The PDK used here is ASAP7 with modified .lib files: the timing, capacitance and power values were changed, while the .lef, .gds and wire RC files are unchanged. All results below are for the modified .lib, and differ from what the original PDK gives.

==> src/rtl/fetch_unit.sv <==
// Instruction-fetch stage: PC register, single-outstanding instruction-memory
// request handshake and the IF/ID pipeline register. A stall freezes PC and
// IF/ID. A flush kills the fetched instruction and redirects the PC.
module fetch_unit #(
  parameter int               WIDTH    = 32,
  parameter logic [WIDTH-1:0] RESET_PC = '0,
  parameter logic [WIDTH-1:0] NOP      = WIDTH'(32'h0000_0013)
) (
  input  logic             clk,
  input  logic             rst,
  input  logic             stall,
  input  logic             flush,
  input  logic [WIDTH-1:0] redirect_pc,
  output logic             imem_req,
  output logic [WIDTH-1:0] imem_addr,
  input  logic             imem_rvalid,
  input  logic [WIDTH-1:0] imem_rdata,
  output logic [WIDTH-1:0] pc_d,
  output logic [WIDTH-1:0] instruction_d,
  output logic             valid_d
);

  // IDLE: first cycle after reset. FETCH: request outstanding at pc_f.
  // HOLD: response captured during a stall. DROP: waiting out a killed request.
  typedef enum logic [1:0] {IDLE, FETCH, HOLD, DROP} state_t;

  state_t           state_reg, state_next;
  logic [WIDTH-1:0] pc_f_reg, pc_f_next;
  logic [WIDTH-1:0] req_addr_reg, req_addr_next;
  logic [WIDTH-1:0] pc_d_reg, pc_d_next;
  logic [WIDTH-1:0] instr_d_reg, instr_d_next;
  logic             valid_d_reg, valid_d_next;
  logic [WIDTH-1:0] hold_buf_reg, hold_buf_next;

  logic [WIDTH-1:0] pc_f_inc;
  logic [WIDTH-1:0] target_pc;
  logic             unused_low_bits;

  // Sequential PC wraps modulo 2^WIDTH; redirect targets are forced word aligned.
  assign pc_f_inc        = pc_f_reg + WIDTH'(4);
  assign target_pc       = {redirect_pc[WIDTH-1:2], 2'b00};
  assign unused_low_bits = ^redirect_pc[1:0];

  // A request is live in FETCH and DROP; address is held in a register so it
  // stays stable until the response is seen.
  assign imem_req      = (state_reg == FETCH) || (state_reg == DROP);
  assign imem_addr     = req_addr_reg;
  assign pc_d          = pc_d_reg;
  assign instruction_d = instr_d_reg;
  assign valid_d       = valid_d_reg;

  // Next-state and IF/ID update; every register holds unless a case says otherwise.
  always_comb begin
    state_next    = state_reg;
    pc_f_next     = pc_f_reg;
    req_addr_next = req_addr_reg;
    pc_d_next     = pc_d_reg;
    instr_d_next  = instr_d_reg;
    valid_d_next  = valid_d_reg;
    hold_buf_next = hold_buf_reg;
    case (state_reg)
      IDLE: begin
        state_next    = FETCH;
        req_addr_next = pc_f_reg;
      end
      FETCH: begin
        if (flush) begin
          instr_d_next = NOP;
          valid_d_next = 1'b0;
          pc_f_next    = target_pc;
          if (imem_rvalid) begin
            req_addr_next = target_pc;
          end else begin
            // The killed request must still complete before a new one issues.
            state_next = DROP;
          end
        end else if (imem_rvalid) begin
          if (stall) begin
            hold_buf_next = imem_rdata;
            state_next    = HOLD;
          end else begin
            pc_d_next     = pc_f_reg;
            instr_d_next  = imem_rdata;
            valid_d_next  = 1'b1;
            pc_f_next     = pc_f_inc;
            req_addr_next = pc_f_inc;
          end
        end else if (!stall) begin
          instr_d_next = NOP;
          valid_d_next = 1'b0;
        end
      end
      HOLD: begin
        if (flush) begin
          instr_d_next  = NOP;
          valid_d_next  = 1'b0;
          pc_f_next     = target_pc;
          req_addr_next = target_pc;
          state_next    = FETCH;
        end else if (!stall) begin
          pc_d_next     = pc_f_reg;
          instr_d_next  = hold_buf_reg;
          valid_d_next  = 1'b1;
          pc_f_next     = pc_f_inc;
          req_addr_next = pc_f_inc;
          state_next    = FETCH;
        end
      end
      DROP: begin
        if (flush) begin
          instr_d_next = NOP;
          valid_d_next = 1'b0;
          pc_f_next    = target_pc;
          if (imem_rvalid) begin
            req_addr_next = target_pc;
            state_next    = FETCH;
          end
        end else begin
          if (imem_rvalid) begin
            req_addr_next = pc_f_reg;
            state_next    = FETCH;
          end
          if (!stall) begin
            instr_d_next = NOP;
            valid_d_next = 1'b0;
          end
        end
      end
      default: begin
        state_next = IDLE;
      end
    endcase
  end

  // State and pipeline registers with synchronous reset overriding everything.
  always_ff @(posedge clk) begin
    if (rst) begin
      state_reg    <= IDLE;
      pc_f_reg     <= RESET_PC;
      req_addr_reg <= RESET_PC;
      pc_d_reg     <= '0;
      instr_d_reg  <= NOP;
      valid_d_reg  <= 1'b0;
      hold_buf_reg <= '0;
    end else begin
      state_reg    <= state_next;
      pc_f_reg     <= pc_f_next;
      req_addr_reg <= req_addr_next;
      pc_d_reg     <= pc_d_next;
      instr_d_reg  <= instr_d_next;
      valid_d_reg  <= valid_d_next;
      hold_buf_reg <= hold_buf_next;
    end
  end

endmodule
==> config.mk <==
export PLATFORM = asap7
export DESIGN_NAME = fetch_unit
export DESIGN_NICKNAME = d
export VERILOG_FILES = /design/src/rtl/fetch_unit.sv
export SDC_FILE = /design/constraint.sdc
export NUM_CORES = 1
export LEC_CHECK = 0
export BUFFER_PORTS_ARGS = -buffer_cell BUFx2_ASAP7_75t_R
export CAP_MARGIN = 20
export CORE_AREA = 1.5 1.5 17 17.2
export CORNER = TC
export CTS_BUF_LIST = BUFx8_ASAP7_75t_R
export DETAILED_ROUTE_END_ITERATION = 12
export DIE_AREA = 0 0 18.5 18.7
export HOLD_SLACK_MARGIN = 2.0
export MAX_ROUTING_LAYER = M5
export PLACE_DENSITY_LB_ADDON = 0.08
export SETUP_SLACK_MARGIN = 10.0
export SLEW_MARGIN = 15
export SYNTH_ARGS = -nofsm -noshare
export SYNTH_HDL_FRONTEND = slang
export SYNTH_SLANG_ARGS = --single-unit
export TC_NLDM_LIB_FILES = /design/modified/asap7sc7p5t_AO_RVT_TT_nldm_211120.lib /design/modified/asap7sc7p5t_INVBUF_RVT_TT_nldm_220122.lib /design/modified/asap7sc7p5t_OA_RVT_TT_nldm_211120.lib /design/modified/asap7sc7p5t_SIMPLE_RVT_TT_nldm_211120.lib /design/modified/asap7sc7p5t_SEQ_RVT_TT_nldm_220123.lib
export TNS_END_PERCENT = 10
==> constraint.sdc <==
# times in ps, capacitances in fF
create_clock -name clk -period 810 [get_ports clk]
set_clock_uncertainty 10 [all_clocks]
set_input_delay 162 -clock clk [delete_from_list [all_inputs] [get_ports clk]]
set_output_delay 162 -clock clk [all_outputs]
set_load 0.5 [all_outputs]
==> asap7_excerpts/config.mk <==
# Excerpt of asap7/config.mk
# A value set with ?= is a default, which the design's own settings replace.
export DONT_USE_CELLS          = *x1p*_ASAP7* *xp*_ASAP7*
export DONT_USE_CELLS          += SDF* ICG*
export MIN_ROUTING_LAYER       ?= M2
export MIN_CLK_ROUTING_LAYER   ?= M4
export MAX_ROUTING_LAYER       ?= M7
==> asap7_excerpts/tech.lef <==
# Excerpt of asap7/lef/asap7_tech_1x_201209.lef
LAYER M2
  TYPE ROUTING ;
  DIRECTION HORIZONTAL ;
  WIDTH 0.018 ;
  PITCH 0.045 0.036 ;
END M2
LAYER M3
  TYPE ROUTING ;
  DIRECTION VERTICAL ;
  PITCH 0.036 ;
  WIDTH 0.018 ;
END M3
LAYER M4
  TYPE ROUTING ;
  DIRECTION HORIZONTAL ;
  PITCH 0.048 ;
  WIDTH 0.024 ;
END M4
LAYER M5
  TYPE ROUTING ;
  DIRECTION VERTICAL ;
  PITCH 0.048 ;
  WIDTH 0.024 ;
END M5
LAYER M6
  TYPE ROUTING ;
  DIRECTION HORIZONTAL ;
  PITCH 0.064 ;
  WIDTH 0.032 ;
END M6
LAYER M7
  TYPE ROUTING ;
  DIRECTION VERTICAL ;
  PITCH 0.064 ;
  WIDTH 0.032 ;
  TYPE ROUTING ;
  DIRECTION VERTICAL ;
END M7
# Excerpt of asap7/lef/asap7sc7p5t_28_R_1x_220121a.lef
SITE asap7sc7p5t
  CLASS CORE ;
  SIZE 0.054 BY 0.270 ;
END asap7sc7p5t
==> asap7_excerpts/setRC.tcl <==
# Excerpt of asap7/setRC.tcl
# Resistance in kohm and capacitance in fF, per um of wire. Final timing uses extracted values instead.
set_layer_rc -layer M2 -resistance 4.62311E-02 -capacitance 1.84542E-01
set_layer_rc -layer M3 -resistance 3.63251E-02 -capacitance 1.53955E-01
set_layer_rc -layer M4 -resistance 2.03083E-02 -capacitance 1.89434E-01
set_layer_rc -layer M5 -resistance 1.93005E-02 -capacitance 1.71593E-01
set_layer_rc -layer M6 -resistance 1.18619E-02 -capacitance 1.76146E-01
set_layer_rc -layer M7 -resistance 1.25311E-02 -capacitance 1.47030E-01
set_wire_rc -signal -resistance 3.23151E-02 -capacitance 1.73323E-01
set_wire_rc -clock -resistance 5.13971E-02 -capacitance 1.44549E-01
==> asap7_excerpts/modified/cells.lib <==
/* modified .lib: these are not the original PDK's values */
/* Excerpt of the modified library that the flow read. It holds, for a selection of cell families,
   the type with the most total area after synthesis (run 1). Some cells of the worst setup path
   after synthesis (run 1) are included. Some of that path's arcs have their delay table, with only
   the index points near the path's slews and loads. Of an arc's conditions, only those that set its
   delay on the path are kept. Further tables are examples, with their first few index points only.
   Units and nominal conditions, the same in each file, are given once. Other cells, attributes and
   tables are omitted. */
/* /design/modified/asap7sc7p5t_AO_RVT_TT_nldm_211120.lib (modified) */
library (asap7sc7p5t_AO_RVT_TT_nldm_211120) {
  delay_model : table_lookup;
  capacitive_load_unit (1,ff);
  leakage_power_unit : "1pW";
  time_unit : "1ps";
  voltage_unit : "1V";
  nom_voltage : 0.7;
  lu_table_template (delay_template_7x7_x1) {
    variable_1 : input_net_transition;
    variable_2 : total_output_net_capacitance;
  }
  cell (AO21x1_ASAP7_75t_R) {
    area : 0.08748;
    leakage_power () {
      value : 66.7332;
    }
    pin (Y) {
      direction : output;
      function : "(A1 * A2) + (B)";
      max_capacitance : 46.08;
      timing () {
        related_pin : "A1";
        timing_sense : positive_unate;
        timing_type : combinational;
        cell_rise (delay_template_7x7_x1) {
          index_1 ("5, 10, 20");
          index_2 ("0.72, 1.44");
          values ( \
            "16.8285, 20.1315", \
            "17.9467, 21.2481", \
            "20.0007, 23.3056" \
          );
        }
      }
    }
    pin (A1) {
      direction : input;
      capacitance : 0.567145;
      rise_capacitance : 0.567145;
      fall_capacitance : 0.558429;
    }
    pin (A2) {
      direction : input;
      capacitance : 0.58142;
      rise_capacitance : 0.58142;
      fall_capacitance : 0.581002;
    }
    pin (B) {
      direction : input;
      capacitance : 0.582152;
      rise_capacitance : 0.5758;
      fall_capacitance : 0.582152;
    }
  }
}
/* /design/modified/asap7sc7p5t_INVBUF_RVT_TT_nldm_220122.lib (modified) */
library (asap7sc7p5t_INVBUF_RVT_TT_nldm_211120) {
  lu_table_template (delay_template_7x7_x1) {
    variable_1 : input_net_transition;
    variable_2 : total_output_net_capacitance;
  }
  cell (BUFx2_ASAP7_75t_R) {
    area : 0.0729;
    leakage_power () {
      value : 106.412;
    }
    pin (Y) {
      direction : output;
      function : "A";
      max_capacitance : 92.16;
      timing () {
        related_pin : "A";
        timing_sense : positive_unate;
        timing_type : combinational;
        cell_fall (delay_template_7x7_x1) {
          index_1 ("5, 10, 20, 40");
          index_2 ("5.76, 11.52");
          values ( \
            "27.5839, 37.5525", \
            "29.3427, 39.3118", \
            "32.976, 43.0501", \
            "39.8669, 49.8761" \
          );
        }
      }
    }
    pin (A) {
      direction : input;
      capacitance : 0.657163;
      rise_capacitance : 0.657163;
      fall_capacitance : 0.657103;
    }
  }
  cell (INVx1_ASAP7_75t_R) {
    area : 0.04374;
    leakage_power () {
      value : 21.4867;
    }
    pin (Y) {
      direction : output;
      function : "!A";
      max_capacitance : 46.08;
      timing () {
        related_pin : "A";
        timing_sense : negative_unate;
        timing_type : combinational;
        cell_rise (delay_template_7x7_x1) {
          index_1 ("5, 10");
          index_2 ("0.72, 1.44, 2.88");
          values ( \
            "7.32158, 10.4317, 16.51", \
            "9.22132, 12.3129, 18.3517" \
          );
        }
      }
    }
    pin (A) {
      direction : input;
      capacitance : 0.743914;
      rise_capacitance : 0.743914;
      fall_capacitance : 0.743576;
    }
  }
}
/* /design/modified/asap7sc7p5t_OA_RVT_TT_nldm_211120.lib (modified) */
library (asap7sc7p5t_OA_RVT_TT_nldm_211120) {
  lu_table_template (delay_template_7x7_x1) {
    variable_1 : input_net_transition;
    variable_2 : total_output_net_capacitance;
  }
  power_lut_template (power_template_7x7_x1) {
    variable_1 : input_transition_time;
    variable_2 : total_output_net_capacitance;
  }
  cell (OA211x2_ASAP7_75t_R) {
    area : 0.11664;
    leakage_power () {
      value : 117.25;
    }
    pin (Y) {
      direction : output;
      function : "(A1 * B * C) + (A2 * B * C)";
      max_capacitance : 92.16;
      internal_power () {
        related_pin : "C";
        when : "(!A1 * A2 * B)";
        rise_power (power_template_7x7_x1) {
          index_1 ("5, 10");
          index_2 ("1.44, 2.88, 5.76");
          values ( \
            "0.120418, 0.124373, 0.129427", \
            "0.119156, 0.123201, 0.128602" \
          );
        }
      }
    }
    pin (A1) {
      direction : input;
      capacitance : 0.619877;
      rise_capacitance : 0.613566;
      fall_capacitance : 0.619877;
    }
    pin (A2) {
      direction : input;
      capacitance : 0.656473;
      rise_capacitance : 0.656147;
      fall_capacitance : 0.656473;
    }
    pin (B) {
      direction : input;
      capacitance : 0.500141;
      rise_capacitance : 0.500141;
      fall_capacitance : 0.492187;
    }
    pin (C) {
      direction : input;
      capacitance : 0.513657;
      rise_capacitance : 0.513657;
      fall_capacitance : 0.502737;
    }
  }
  cell (OA21x2_ASAP7_75t_R) {
    area : 0.10206;
    pin (Y) {
      direction : output;
      function : "(A1 * B) + (A2 * B)";
      max_capacitance : 92.16;
      timing () {
        related_pin : "B";
        timing_sense : positive_unate;
        timing_type : combinational;
        when : "(A1 * !A2)";
        cell_fall (delay_template_7x7_x1) {
          index_1 ("5, 10, 20");
          index_2 ("1.44, 2.88");
          values ( \
            "17.7543, 20.8914", \
            "19.6456, 22.7797", \
            "23.4229, 26.557" \
          );
        }
      }
    }
    pin (A1) {
      direction : input;
      capacitance : 0.704449;
      rise_capacitance : 0.694874;
      fall_capacitance : 0.704449;
    }
    pin (A2) {
      direction : input;
      capacitance : 0.742812;
      rise_capacitance : 0.741583;
      fall_capacitance : 0.742812;
    }
    pin (B) {
      direction : input;
      capacitance : 0.727271;
      rise_capacitance : 0.727271;
      fall_capacitance : 0.717691;
    }
  }
}
/* /design/modified/asap7sc7p5t_SIMPLE_RVT_TT_nldm_211120.lib (modified) */
library (asap7sc7p5t_SIMPLE_RVT_TT_nldm_211120) {
  lu_table_template (delay_template_7x7_x1) {
    variable_1 : input_net_transition;
    variable_2 : total_output_net_capacitance;
  }
  power_lut_template (power_template_7x7_x1) {
    variable_1 : input_transition_time;
    variable_2 : total_output_net_capacitance;
  }
  cell (AND2x2_ASAP7_75t_R) {
    area : 0.08748;
    leakage_power () {
      value : 119.829;
    }
    pin (Y) {
      direction : output;
      function : "(A * B)";
      max_capacitance : 92.16;
      timing () {
        related_pin : "B";
        timing_sense : positive_unate;
        timing_type : combinational;
        cell_rise (delay_template_7x7_x1) {
          index_1 ("20, 40");
          index_2 ("1.44, 2.88");
          values ( \
            "24.5719, 28.2223", \
            "29.7693, 33.5089" \
          );
        }
      }
    }
    pin (A) {
      direction : input;
      capacitance : 0.560658;
      rise_capacitance : 0.560658;
      fall_capacitance : 0.545319;
    }
    pin (B) {
      direction : input;
      capacitance : 0.610534;
      rise_capacitance : 0.610189;
      fall_capacitance : 0.610534;
    }
  }
  cell (NAND2x1_ASAP7_75t_R) {
    area : 0.08748;
    leakage_power () {
      value : 39.2313;
    }
    pin (Y) {
      direction : output;
      function : "(!A) + (!B)";
      max_capacitance : 46.08;
      timing () {
        related_pin : "B";
        timing_sense : negative_unate;
        timing_type : combinational;
        cell_fall (delay_template_7x7_x1) {
          index_1 ("40, 80");
          index_2 ("0.72, 1.44");
          values ( \
            "14.7102, 19.2651", \
            "18.2185, 24.3822" \
          );
        }
      }
      internal_power () {
        related_pin : "B";
        rise_power (power_template_7x7_x1) {
          index_1 ("5, 10, 20");
          index_2 ("0.72, 1.44, 2.88");
          values ( \
            "0.127971, 0.133061, 0.137184", \
            "0.122936, 0.126925, 0.131538", \
            "0.117956, 0.120991, 0.125587" \
          );
        }
      }
    }
    pin (A) {
      direction : input;
      capacitance : 1.17832;
      rise_capacitance : 1.17832;
      fall_capacitance : 1.13523;
    }
    pin (B) {
      direction : input;
      capacitance : 1.17849;
      rise_capacitance : 1.17672;
      fall_capacitance : 1.17849;
    }
  }
  cell (NOR2x1_ASAP7_75t_R) {
    area : 0.08748;
    leakage_power () {
      value : 61.5471;
    }
    pin (Y) {
      direction : output;
      function : "(!A * !B)";
      max_capacitance : 46.08;
      timing () {
        related_pin : "A";
        timing_sense : negative_unate;
        timing_type : combinational;
        cell_rise (delay_template_7x7_x1) {
          index_1 ("20, 40, 80");
          index_2 ("0.72, 1.44");
          values ( \
            "13.6119, 16.8636", \
            "16.9015, 20.8185", \
            "21.0589, 26.2526" \
          );
        }
      }
    }
    pin (A) {
      direction : input;
      capacitance : 1.06144;
      rise_capacitance : 1.02157;
      fall_capacitance : 1.06144;
    }
    pin (B) {
      direction : input;
      capacitance : 1.07821;
      rise_capacitance : 1.07821;
      fall_capacitance : 1.07559;
    }
  }
  cell (OR3x1_ASAP7_75t_R) {
    area : 0.08748;
    leakage_power () {
      value : 63.2234;
    }
    pin (Y) {
      direction : output;
      function : "(A) + (B) + (C)";
      max_capacitance : 46.08;
      timing () {
        related_pin : "A";
        timing_sense : positive_unate;
        timing_type : combinational;
        cell_rise (delay_template_7x7_x1) {
          index_1 ("5, 10");
          index_2 ("0.72, 1.44, 2.88");
          values ( \
            "16.0987, 19.8016, 26.8386", \
            "18.1263, 21.8222, 28.8704" \
          );
        }
      }
    }
    pin (A) {
      direction : input;
      capacitance : 0.532358;
      rise_capacitance : 0.532358;
      fall_capacitance : 0.530471;
    }
    pin (B) {
      direction : input;
      capacitance : 0.497756;
      rise_capacitance : 0.487569;
      fall_capacitance : 0.497756;
    }
    pin (C) {
      direction : input;
      capacitance : 0.498013;
      rise_capacitance : 0.486876;
      fall_capacitance : 0.498013;
    }
  }
  cell (TIELOx1_ASAP7_75t_R) {
    area : 0.04374;
    leakage_power () {
      value : 1.50659;
    }
    pin (L) {
      direction : output;
      function : "0";
    }
  }
  cell (XNOR2x2_ASAP7_75t_R) {
    area : 0.16038;
    leakage_power () {
      value : 137.191;
    }
    pin (Y) {
      direction : output;
      function : "(A * B) + (!A * !B)";
      max_capacitance : 92.16;
      timing () {
        related_pin : "A";
        timing_sense : positive_unate;
        timing_type : combinational;
        when : "B";
        cell_rise (delay_template_7x7_x1) {
          index_1 ("5, 10");
          index_2 ("1.44, 2.88");
          values ( \
            "17.6518, 20.6308", \
            "18.5825, 21.5612" \
          );
        }
      }
    }
    pin (A) {
      direction : input;
      capacitance : 1.31308;
      rise_capacitance : 1.30733;
      fall_capacitance : 1.31308;
    }
    pin (B) {
      direction : input;
      capacitance : 1.26947;
      rise_capacitance : 1.26947;
      fall_capacitance : 1.12829;
    }
  }
}
/* /design/modified/asap7sc7p5t_SEQ_RVT_TT_nldm_220123.lib (modified) */
library (asap7sc7p5t_SEQ_RVT_TT_nldm_220123) {
  lu_table_template (delay_template_7x7) {
    variable_1 : input_net_transition;
    variable_2 : total_output_net_capacitance;
  }
  power_lut_template (passive_power_template_7x1) {
    variable_1 : input_transition_time;
  }
  cell (DFFHQNx1_ASAP7_75t_R) {
    area : 0.2916;
    leakage_power () {
      value : 190.682;
    }
    pin (QN) {
      direction : output;
      function : "IQN";
      max_capacitance : 46.08;
      timing () {
        related_pin : "CLK";
        timing_sense : non_unate;
        timing_type : rising_edge;
        cell_rise (delay_template_7x7) {
          index_1 ("5, 10");
          index_2 ("0.72, 1.44, 2.88");
          values ( \
            "46.8856, 51.7585, 59.6949", \
            "48.6113, 53.4897, 61.4278" \
          );
        }
      }
    }
    pin (CLK) {
      direction : input;
      capacitance : 0.564936;
      rise_capacitance : 0.564616;
      fall_capacitance : 0.564936;
      internal_power () {
        when : "(!D * !QN)";
        fall_power (passive_power_template_7x1) {
          index_1 ("5, 10, 20");
          values ( \
            "0.424639, 0.4221, 0.417734" \
          );
        }
      }
    }
    pin (D) {
      direction : input;
      capacitance : 0.664998;
      rise_capacitance : 0.664998;
      fall_capacitance : 0.66129;
    }
    ff (IQN,IQNN) {
      clocked_on : "CLK";
      next_state : "!D";
    }
  }
}
Results with the modified .lib:
# Use of the excerpt's cells after synthesis (run 1)
synth_cell_usage:
  columns: ["cell_type", "count", "total_area_um2"]
  rows:
  - ["DFFHQNx1", 159, 46.364]
  - ["NAND2x1", 121, 10.585]
  - ["OA211x2", 87, 10.148]
  - ["OA21x2", 74, 7.552]
  - ["BUFx2", 89, 6.488]
  - ["INVx1", 137, 5.992]
  - ["AO21x1", 53, 4.636]
  - ["AND2x2", 51, 4.461]
  - ["OR3x1", 42, 3.674]
  - ["NOR2x1", 34, 2.974]
  - ["XNOR2x2", 10, 1.604]
  - ["TIELOx1", 1, 0.044]
  - ["other types (21)", 198, 25.617]
  - ["all cells", 1056, 130.141]

# Worst setup path after synthesis (run 1), arc by arc
# OpenSTA, ideal clock, no wires.
synth_path_start:
  path_kind: "input to register"
  input_arrival_ps: 162.0
synth_path_arcs:
  columns: ["cell_type", "arc", "edges", "input_slew_ps", "load_fF", "arc_delay_ps"]
  rows:
  - ["BUFx2", "A->Y", "fall->fall", 0.0, 7.44, 28.7]
  - ["BUFx2", "A->Y", "fall->fall", 30.0, 8.37, 41.0]
  - ["NOR2x1", "A->Y", "fall->rise", 33.4, 1.31, 18.9]
  - ["BUFx2", "A->Y", "rise->rise", 20.7, 11.25, 44.0]
  - ["BUFx2", "A->Y", "rise->rise", 54.2, 11.77, 53.4]
  - ["NAND2x1", "B->Y", "rise->fall", 56.9, 0.72, 16.2]
  - ["OA21x2", "B->Y", "fall->fall", 19.8, 1.24, 22.9]
  - ["OAI22x1", "B1->Y", "fall->rise", 11.6, 0.61, 14.2]
  - ["AND2x2", "B->Y", "rise->rise", 26.1, 0.66, 24.2]
synth_capture:
  arrival_ps: 425.4
  t_required_ps: 781.5
  slack_ps: 356.1

Results with the modified .lib:
==> impl_results.md, run 1 <==
* Syn-to-layout area delta at 10.3%
* H-tree depth at 4
* I/O pins at 167
* Core area at 238 sq um
* Minimum clock period at 578 ps
* Slew margin rel. at 19.1%
* CP Capture Type: register
* F_max at 1730 MHz
* Synth area leaders: DFFHQNx1 36%, NAND2x1 8.1%, OA211x2 7.8%, OA21x2 5.8%, BUFx2 5.0%
* Global-route wire length before repair at 4750 um
* Input/output buffers at 162
* Psw at 0.000190 W
* Count of final hold-check violations at 0
* Number of buffers added for setup after CTS at 0
* Setup violations, final at 0
* Layout fillers at 1353
* Utilization after layout at 60.4%
* Row count at 57
* Tot GR Track Use at 13.9%
* Post-synthesis cell type count at 33
* Status: completed
* Final Max Tran Viols at 0
* RSZ-0062 raised after global routing: false
* CTS Buf Count at 17
* Tcrit/Tclk final at 71.3%
* Critical R2R Launch: state_reg[0]
* Worst IR drop on VDD at 1.24 mV
* Post-Syn Area at 130 sq um
* Sequential cell area fraction in the yosys report at 35.6%
* M3 wire length at 1360 um
* Total global routing overflow at 0
* Worst Hold Class: reg2reg
* Worst EP arrival at 630 ps
* Leading area contributor after synthesis: DFFHQNx1
* Hold buffer count at CTS at 0
* Critical path data required time at 862 ps
* Root buf cell: BUFx8
* Comb pwr share at 20.6%
* Largest net degree at the start of global routing at 65
* CP dominant cell by count: INVx1
* Final HPWL DP at 2110 um
* Vias per cell at 7.91
* Avg Inst Size Synth at 0.123 sq um
* Crit path kind: in2reg
* Die outline area at 346 sq um
* GP Congestion at 0.630
* # clock sinks at 159
* Vias in the first global route at 8895
* Clk buf depth at 2
* Die Y at 18.7 um
* Slowest cell on crit path: AO32x2
* CP Launch Type: input pin
* Switching Share at 41.2%
* Drt first-iter violations at 283
* Layout cell share with drive strength beyond 1 at 39.0%
* Die width at 18.5 um
* Crit. Startpoint: flush
* Post-synthesis register bit count at 159
* Max_cap viols at 0
* Gate count of the mapped netlist at 1056
* Final nets at 1219
* Post-DR wirelength/cell at 2.43 um
* CP max stage delay at 125 ps
* Synth async-reset ratio at 0%
* M4 Wirelength at 306 um
* Synth top area share at 35.6%
* Main synth FF type: DFFHQNx1
* ANT nets after route at 0
* Pint at 0.000271 W
* Sequential power share at 43.4%
* Clock slew at reported path FFs at 20 ps
* PwrDens at 3210 nW/um^2
* Final setup TNS at 0 ps
* Commonest non-fill, non-tap cell in the layout: BUFx2
* WL M2 at 1300 um
* Final wirelength at 3100 um
* Vias after detailed routing at 10100
* Cts repair resizes at 0
* CP cell instances: BUFx2, INVx1, AO31x2, AO32x2, INVx1, OA211x2, OR3x1
* DRC Markers at 0
* Worst-skew pair later-pin latency at 73 ps
* Pleak at 92.9 nW
* Clock share of power at 36.0%
* Worst-margin pin slew at 259 ps
* Critical path fanouts, max at 31
* TritonCTS clock tree: done
* Pre-antenna DRT Iters at 4
* Hold Crit Start: imem_addr[9]
* Starting Density at 54.8%
* Synth Warn # at 1
* Commonest cells after routing, fill and taps aside: 162 x BUFx2, 159 x DFFHQNx1, 136 x INVx1
* Finished Cell Area at 144 sq um
* DP Area at 139 sq um
* ANT cells at 0
## metrics by stage
stage,cells,hold slack (ps),power [W],worst slack [ps]
after global routing,1276,47.1,0.000476,219
after global placement,1245,44.9,0.000301,164
after CTS,1276,45.2,0.000463,237
after floorplan,1057,43.6,0.000280,356
final,1276,44.9,0.000461,232
after detailed placement,1245,45.3,0.000302,165
## cell usage after synthesis, types with 12 or more instances
| library cell | instances |
|---|---|
| DFFHQNx1 | 159 |
| INVx1 | 137 |
| NAND2x1 | 121 |
| BUFx2 | 89 |
| OA211x2 | 87 |
| OA21x2 | 74 |
| AO21x1 | 53 |
| AND2x2 | 51 |
| OR3x1 | 42 |
| OAI22x1 | 39 |
| NOR2x1 | 34 |
| AOI21x1 | 25 |
| OAI21x1 | 16 |
| OR4x1 | 16 |
| AO221x1 | 14 |
| AND3x1 | 12 |
| OR2x2 | 12 |
## path summary, 6_finish.rpt
path | cells after the start | to | slack (ps)
setup reg to reg | 8 | imem_addr[30] | 271
setup / recovery | 7 | instruction_d[4] | 232
hold reg to reg | 1 | imem_addr[9] | 45
hold / removal | 1 | imem_addr[9] | 45
## critical path: cells and delay by family
family                 cells  cell delay, ps
AOI/OAI and AO/OA          3             225
buffers and inverters      3             199
and+or+nand+nor            1              37
## power groups by stage
stage	Combinational [W]	Sequential (W)	Clock, W
after floorplan	0.0000788	0.000202	0
final	0.0000949	0.000200	0.000166
after global routing	0.000100	0.000201	0.000175
after detailed placement	0.0000945	0.000207	0
after global placement	0.0000942	0.000207	0
after CTS	0.0000949	0.000200	0.000168
## final cells by class
cell class | count | area, sq um | area share [%]
well taps | 114 | 3.32 | 2.32
tie cells | 2 | 0.0875 | 0.0609
repair buffers | 171 | 12.7 | 8.81
inverters | 137 | 6.02 | 4.19
clock inverters | 13 | 1.55 | 1.08
multi-input cells | 662 | 70.4 | 49.1
flip-flops and latches | 159 | 46.4 | 32.3
clock buffers | 18 | 3.15 | 2.19
## kinds of logic after synthesis
logic type                synth area share, %
and+or+nand+nor                          20.3
AOI/OAI and AO/OA                        32.5
buffers and inverters                    10.2
DFF                                      35.6
xor gates and xnor gates                 1.23
other                                  0.0336
## per-layer routing
metal | share of wire, % | global-route usage [%] | up-vias
M1 | - | - | 3825
M2 | 42 | 27.2 | 5474
M3 | 44 | 19.4 | 664
M4 | 9.9 | 2.52 | 125
M5 | 4.3 | 3.22 | 0
M6 | 0 | - | 0
M7 | 0 | - | -
Power figures use the tool's default switching activity.
==> run 2, diff against run 1 <==
clock period = 590 ps   (was 810 ps; I/O delays follow)
Results with the modified .lib:
==> run 2 against run 1 <==
Combinational power increased by 41%; clock power increased by 38%; non-clock buffer count grew 16; first-iteration DRC count is 42% lower; sequential cell count is the same; power up 38%; cell count rose by 1.3%; register-to-register slack worse by 160 ps; critical endpoint is now imem_addr[27]; largest power group unchanged.
==> impl_results.md, run 2 (synthesized netlist as in run 1, its figures left out) <==
* Status: completed
* Largest net degree at the start of global routing at 71 (+9.2%)
* Utilization after layout at 61.3% (+0.88 points)
* CTS Buf Count at 17 (unchanged)
* ANT cells at 0 (unchanged)
* Final setup TNS at 0 ps (unchanged)
* Die outline area at 346 sq um (unchanged)
* Crit path kind: reg2reg
* DP Area at 141 sq um (+1.2%)
* Hold buffer count at CTS at 0 (unchanged)
* # clock sinks at 159 (unchanged)
* Final Max Tran Viols at 0 (unchanged)
* ANT nets after route at 0 (unchanged)
* Tot GR Track Use at 13.9% (about the same)
* Clk buf depth at 2 (unchanged)
* F_max at 2070 MHz
* Worst-skew pair later-pin latency at 72 ps (about the same)
* Syn-to-layout area delta at 11.9%
* Worst Hold Class: reg2reg
* GP Congestion at 0.626 (-0.65%)
* Row count at 57 (unchanged)
* Root buf cell: BUFx8
* RSZ-0062 raised after global routing: false
* Vias per cell at 7.71 (-2.4%)
* Final HPWL DP at 2170 um (+3.1%)
* Clock slew at reported path FFs at 20 ps (about the same)
* Commonest cells after routing, fill and taps aside: 162 x BUFx2, 159 x DFFHQNx1, 137 x INVx1
* Total Power at 0.000636 W (+38%)
* Post-DR wirelength/cell at 2.40 um (-1.3%)
* Global-route wire length before repair at 4740 um (-0.27%)
* Number of buffers added for setup after CTS at 0 (unchanged)
* Die Y at 18.7 um (unchanged)
* CP Launch Type: register
* Vias after detailed routing at 9974 (-1.1%)
* Finished Cell Area at 146 sq um (+1.5%)
* Drt first-iter violations at 165 (-42%)
* Critical path data required time at 635 ps (-228 ps)
* Pleak at 95.0 nW (+2.2%)
* Core area at 238 sq um (unchanged)
* Minimum clock period at 483 ps
* Critical path fanouts, max at 9 (-71%)
* TritonCTS clock tree: done
* Pre-antenna DRT Iters at 4 (unchanged)
* H-tree depth at 4 (unchanged)
* Final nets at 1235 (+1.3%)
* CP Capture Type: register
* Total global routing overflow at 0 (unchanged)
* Cts repair resizes at 0 (unchanged)
* Input/output buffers at 162 (unchanged)
* Worst IR drop on VDD at 1.70 mV (+38%)
* Max_cap viols at 0 (unchanged)
* Vias in the first global route at 8844 (-0.57%)
* PwrDens at 4370 nW/um^2 (+36%)
* Tcrit/Tclk final at 81.8%
* Worst-margin pin slew at 185 ps (-73.9 ps)
* Count of final hold-check violations at 0 (unchanged)
* Smallest hold slack at 45.6 ps (+0.613 ps)
* Final wirelength at 3100 um (about the same)
* DRC Markers at 0 (unchanged)
* Setup violations, final at 0 (unchanged)
* I/O pins at 167 (unchanged)
* Starting Density at 54.8% (unchanged)
* Die width at 18.5 um (unchanged)
* Worst EP arrival at 527 ps (-103 ps)
* Layout cell share with drive strength beyond 1 at 39.8% (+0.79 points)
* Commonest non-fill, non-tap cell in the layout: BUFx2
* Slew margin rel. at 42.2% (+23 points)
[run 2: cell count changes in the layout (fill, tap and decap cells not counted), sizes merged]
cell,change
BUF,+16
CKINVDC,+2
INV,-1
[run 2: worst max-delay path: stages, from the launching register on]
cell and delay [ps]:
DFFHQNx1 86, OR5x1 100, OR4x1 97, OR3x1 73, OA21x2 36, OR3x1 40, AOI221x1 20
[run 2: through the flow]
step	instances	worst slack (ps)
2_1_floorplan	1057	160
3_3_place_gp	1261	112
3_5_place_dp	1261	112
4_1_cts	1293	115
5_1_grt	1293	102
6_report	1293	107
[run 2: final timing paths]
check           startpoint       endpoint  slack (ps)  cells after the start
min reg2reg  imem_addr[10]  imem_addr[10]          46                      1
max            pc_f_reg[3]  imem_addr[27]         107                      6
min          imem_addr[10]  imem_addr[10]          46                      1
max reg2reg    pc_f_reg[3]  imem_addr[27]         107                      6
[run 2: power by group]
group | internal, W | total [W] | switching [W] | leakage (nW)
clock | 0.0000730 | 0.000229 | 0.000156 | 4.02
combinational | 0.0000472 | 0.000134 | 0.0000868 | 61.7
sequential | 0.000253 | 0.000273 | 0.0000198 | 29.2
[run 2: area by class of cell]
cell class,instances,area [sq um]
fillers,1394,92.0
multi-input cells,662,70.4
flip-flops and latches,159,46.4
repair buffers,187,14.3
inverters,137,6.02
well taps,114,3.32
clock buffers,18,3.15
clock inverters,14,1.95
tie cells,2,0.0875
[run 2: metal layers]
layer	part of all wire (%)	track usage (%)	up-vias	wire [um]
M1	-	-	3858	-
M2	42	26.6	5326	1290
M3	44	19.6	651	1370
M4	9.6	2.68	139	299
M5	4.7	3.34	0	145
M6	0	-	0	0
M7	0	-	-	0
==> run 3, diff against run 2 <==
ABC_AREA = 1   (was unset)
CORE_AREA = 1.5 1.5 17.3 17.5   (was 1.5 1.5 17 17.2)
DIE_AREA = 0 0 18.8 19   (was 0 0 18.5 18.7)
clock period = 470 ps   (was 590 ps; I/O delays follow)
Results with the modified .lib:
==> run 3 against run 2 <==
Cell count up 7.0%; setup slack worse by 81 ps; die area up 3.3%; global-route usage up 0.82 points; register-to-register slack worse by 81 ps; critical endpoint is now pc_f_reg[16]; routed wire length up 9.0%; highest routed layer unchanged; utilization up 0.16 points.
==> impl_results.md, run 3 <==
* Commonest non-fill, non-tap cell in the layout: INVx1
* Layout fillers at 1366 (-2.0%)
* Slew margin rel. at 41.0% (-1.2 points)
* ANT cells at 0 (unchanged)
* Number of buffers added for setup after CTS at 0 (unchanged)
* Vias after detailed routing at 10600 (+6.2%)
* Synth async-reset ratio at 0% (unchanged)
* Main synth FF type: DFFHQNx1
* # clock sinks at 159 (unchanged)
* CP dominant cell by count: AO21x1
* Worst EP arrival at 499 ps (-28 ps)
* Worst Path Buf+Inv at 1 (+1)
* Final HPWL DP at 2370 um (+9.1%)
* Status: completed
* Post-synthesis register bit count at 159 (unchanged)
* Die Y at 19 um (+1.6%)
* Worst Hold Class: in2reg
* Worst-skew pair later-pin latency at 73 ps (about the same)
* Avg Inst Size Synth at 0.120 sq um (-2.6%)
* Number of stages on the worst setup path at 8 (+2)
* F_max at 2250 MHz (+8.8%)
* Die width at 18.8 um (+1.6%)
* Critical path fanouts, max at 24 (+15)
* H-tree depth at 4 (unchanged)
* Setup violations, final at 0 (unchanged)
* Slowest cell on crit path: DFFHQNx1
* RSZ-0062 raised after global routing: false
* Pre-antenna DRT Iters at 4 (unchanged)
* Placed Cells at 1353 (+7.3%)
* Core area at 247 sq um (+3.9%)
* Clock slew at reported path FFs at 24 ps (+4 ps)
* CP max stage delay at 109 ps (+9 ps)
* Sequential cell area fraction in the yosys report at 34.3% (-1.4 points)
* Total global routing overflow at 0 (unchanged)
* Minimum clock period at 444 ps (-38.8 ps)
* Vias per cell at 7.66 (-0.76%)
* Worst reg2reg path endpoint: pc_f_reg[16]
* Commonest cells after routing, fill and taps aside: 175 x INVx1, 162 x BUFx2, 159 x DFFHQNx1
* Worst reg-to-reg path cell count at 8 (+2)
* Layout cell share with drive strength beyond 1 at 39.0% (-0.82 points)
* Root buf cell: BUFx8
* Hold EP: hold_buf_reg[6]
* CP Capture Type: register
* Starting Density at 54.8% (about the same)
* Largest net degree at the start of global routing at 52 (-27%)
* I/O pins at 167 (unchanged)
* DRC Markers at 0 (unchanged)
* Synth top area share at 34.3% (-1.4 points)
* WHS Path Cells at 2 (+1)
* Leading area contributor after synthesis: DFFHQNx1
* Pleak at 98.0 nW (+3.2%)
* Pre-CTS setup slack at 17.1 ps (-95.3 ps)
* Post-Syn Area at 135 sq um (+4.0%)
* Final wirelength at 3380 um (+9.0%)
* Final Max Tran Viols at 0 (unchanged)
* PwrDens at 5950 nW/um^2 (+36%)
* Crit path kind: reg2reg
* Clk buf depth at 2 (unchanged)
* Hold Crit Start: imem_rdata[6]
* Worst IR drop on VDD at 2.41 mV (+41%)
* Synth area leaders: DFFHQNx1 34%, OA21x2 12%, AOI21x1 6.1%, AO21x1 5.9%, INVx1 5.7%
* CP cell instances: NOR2x2, AND2x4, NAND2x1, NAND3x2, BUFx3, AO21x1, AO21x1, AND3x1
* Finished Layout Cells at 1384 (+7.0%)
* Post-DR wirelength/cell at 2.44 um (+1.8%)
* Final nets at 1325 (+7.3%)
* Tcrit/Tclk final at 94.4% (+13 points)
* Cts repair resizes at 0 (unchanged)
* Count leader, synth: INVx1
* R2R setup slack at 26 ps (-81 ps)
* Gate count of the mapped netlist at 1127 (+6.7%)
* Final setup TNS at 0 ps (unchanged)
* Drt first-iter violations at 194 (+18%)
* Setup WS post-layout at 26.2 ps (-81.2 ps)
* Die outline area at 357 sq um (+3.3%)
* Synth Warn # at 1 (unchanged)
* Largest delay share family, worst path: simple AND/OR/NAND/NOR gates
* TritonCTS clock tree: done
* Vias in the first global route at 9641 (+9.0%)
* Critical R2R Launch: state_reg[0]
* CTS Buf Count at 17 (unchanged)
* Max_cap viols at 0 (unchanged)
* GP Congestion at 0.658 (+5.1%)
* Worst-margin pin slew at 189 ps (+3.70 ps)
* CP Launch Type: register
* Input/output buffers at 162 (unchanged)
* Row count at 58 (+1.8%)
* Post-synthesis cell type count at 35 (+6.1%)
* Tot GR Track Use at 14.7% (+0.82 points)
* ANT nets after route at 0 (unchanged)
* Global-route wire length before repair at 5140 um (+8.5%)
* Count of final hold-check violations at 0 (unchanged)
* Syn-to-layout area delta at 12.1%
* Critical path data required time at 525 ps (-110 ps)
* Commonest cells in the synthesized netlist: 176 x INVx1, 159 x DFFHQNx1, 158 x OA21x2, 92 x AO21x1, 71 x AOI21x1
* Hold buffer count at CTS at 0 (unchanged)
-- run 3: through the flow --
step / hold slack, ps / total power (W) / util, % / area, sq um
after global routing: 31.3 / 0.000932 / 61.4 / 152
after CTS: 32.1 / 0.000905 / 61.4 / 152
final: 34.8 / 0.000902 / 61.4 / 152
after detailed placement: 44.4 / 0.000625 / 59.3 / 146
after floorplan: 42.7 / 0.000574 / - / 135
after global placement: 44.1 / 0.000624 / 59.3 / 146
-- run 3: kinds of logic (layout without fill, tap and decap cells) --
kind of cell,Yosys count,count (layout),synth area share [%]
AND/OR/NAND/NOR,247,247,17.2
other,1,2,0.0323
XOR/XNOR,16,16,1.90
buffers and inverters,266,406,11.1
flip-flops,159,159,34.3
AO/OA/AOI/OAI,438,438,35.6
-- run 3: layer usage --
metal | vias to the layer above | global-route usage (%) | wire length, um
M1 | 4039 | - | -
M2 | 5716 | 27.6 | 1340
M3 | 709 | 20.6 | 1500
M4 | 131 | 3.70 | 382
M5 | 0 | 3.66 | 156
M6 | 0 | - | 0
M7 | - | - | 0
-- run 3: how the worst max path moves through the flow --
stage,end,start,slack (ps)
final,pc_f_reg[16],state_reg[0],26
after global placement,imem_addr[12],flush,19
after global routing,imem_addr[12],state_reg[0],20
after floorplan,pc_d[30],flush,116
after detailed placement,imem_addr[12],flush,17
after CTS,imem_addr[12],state_reg[0],36
-- run 3: power breakdown --
group	total, W	switching [W]	internal [W]
Combinational	0.000254	0.000166	0.0000884
Sequential	0.000360	0.0000295	0.000331
Clock	0.000288	0.000196	0.0000915
-- run 3: area by class of cell --
cell class	instances	area, sq um	area share (%)
clock inverter	13	2.13	1.40
sequential	159	46.4	30.6
timing repair buffer	188	14.3	9.40
tap	116	3.38	2.23
inverter	187	8.44	5.56
tie	2	0.0875	0.0577
clock buffer	18	3.15	2.08
multi-input combinational	701	73.9	48.7
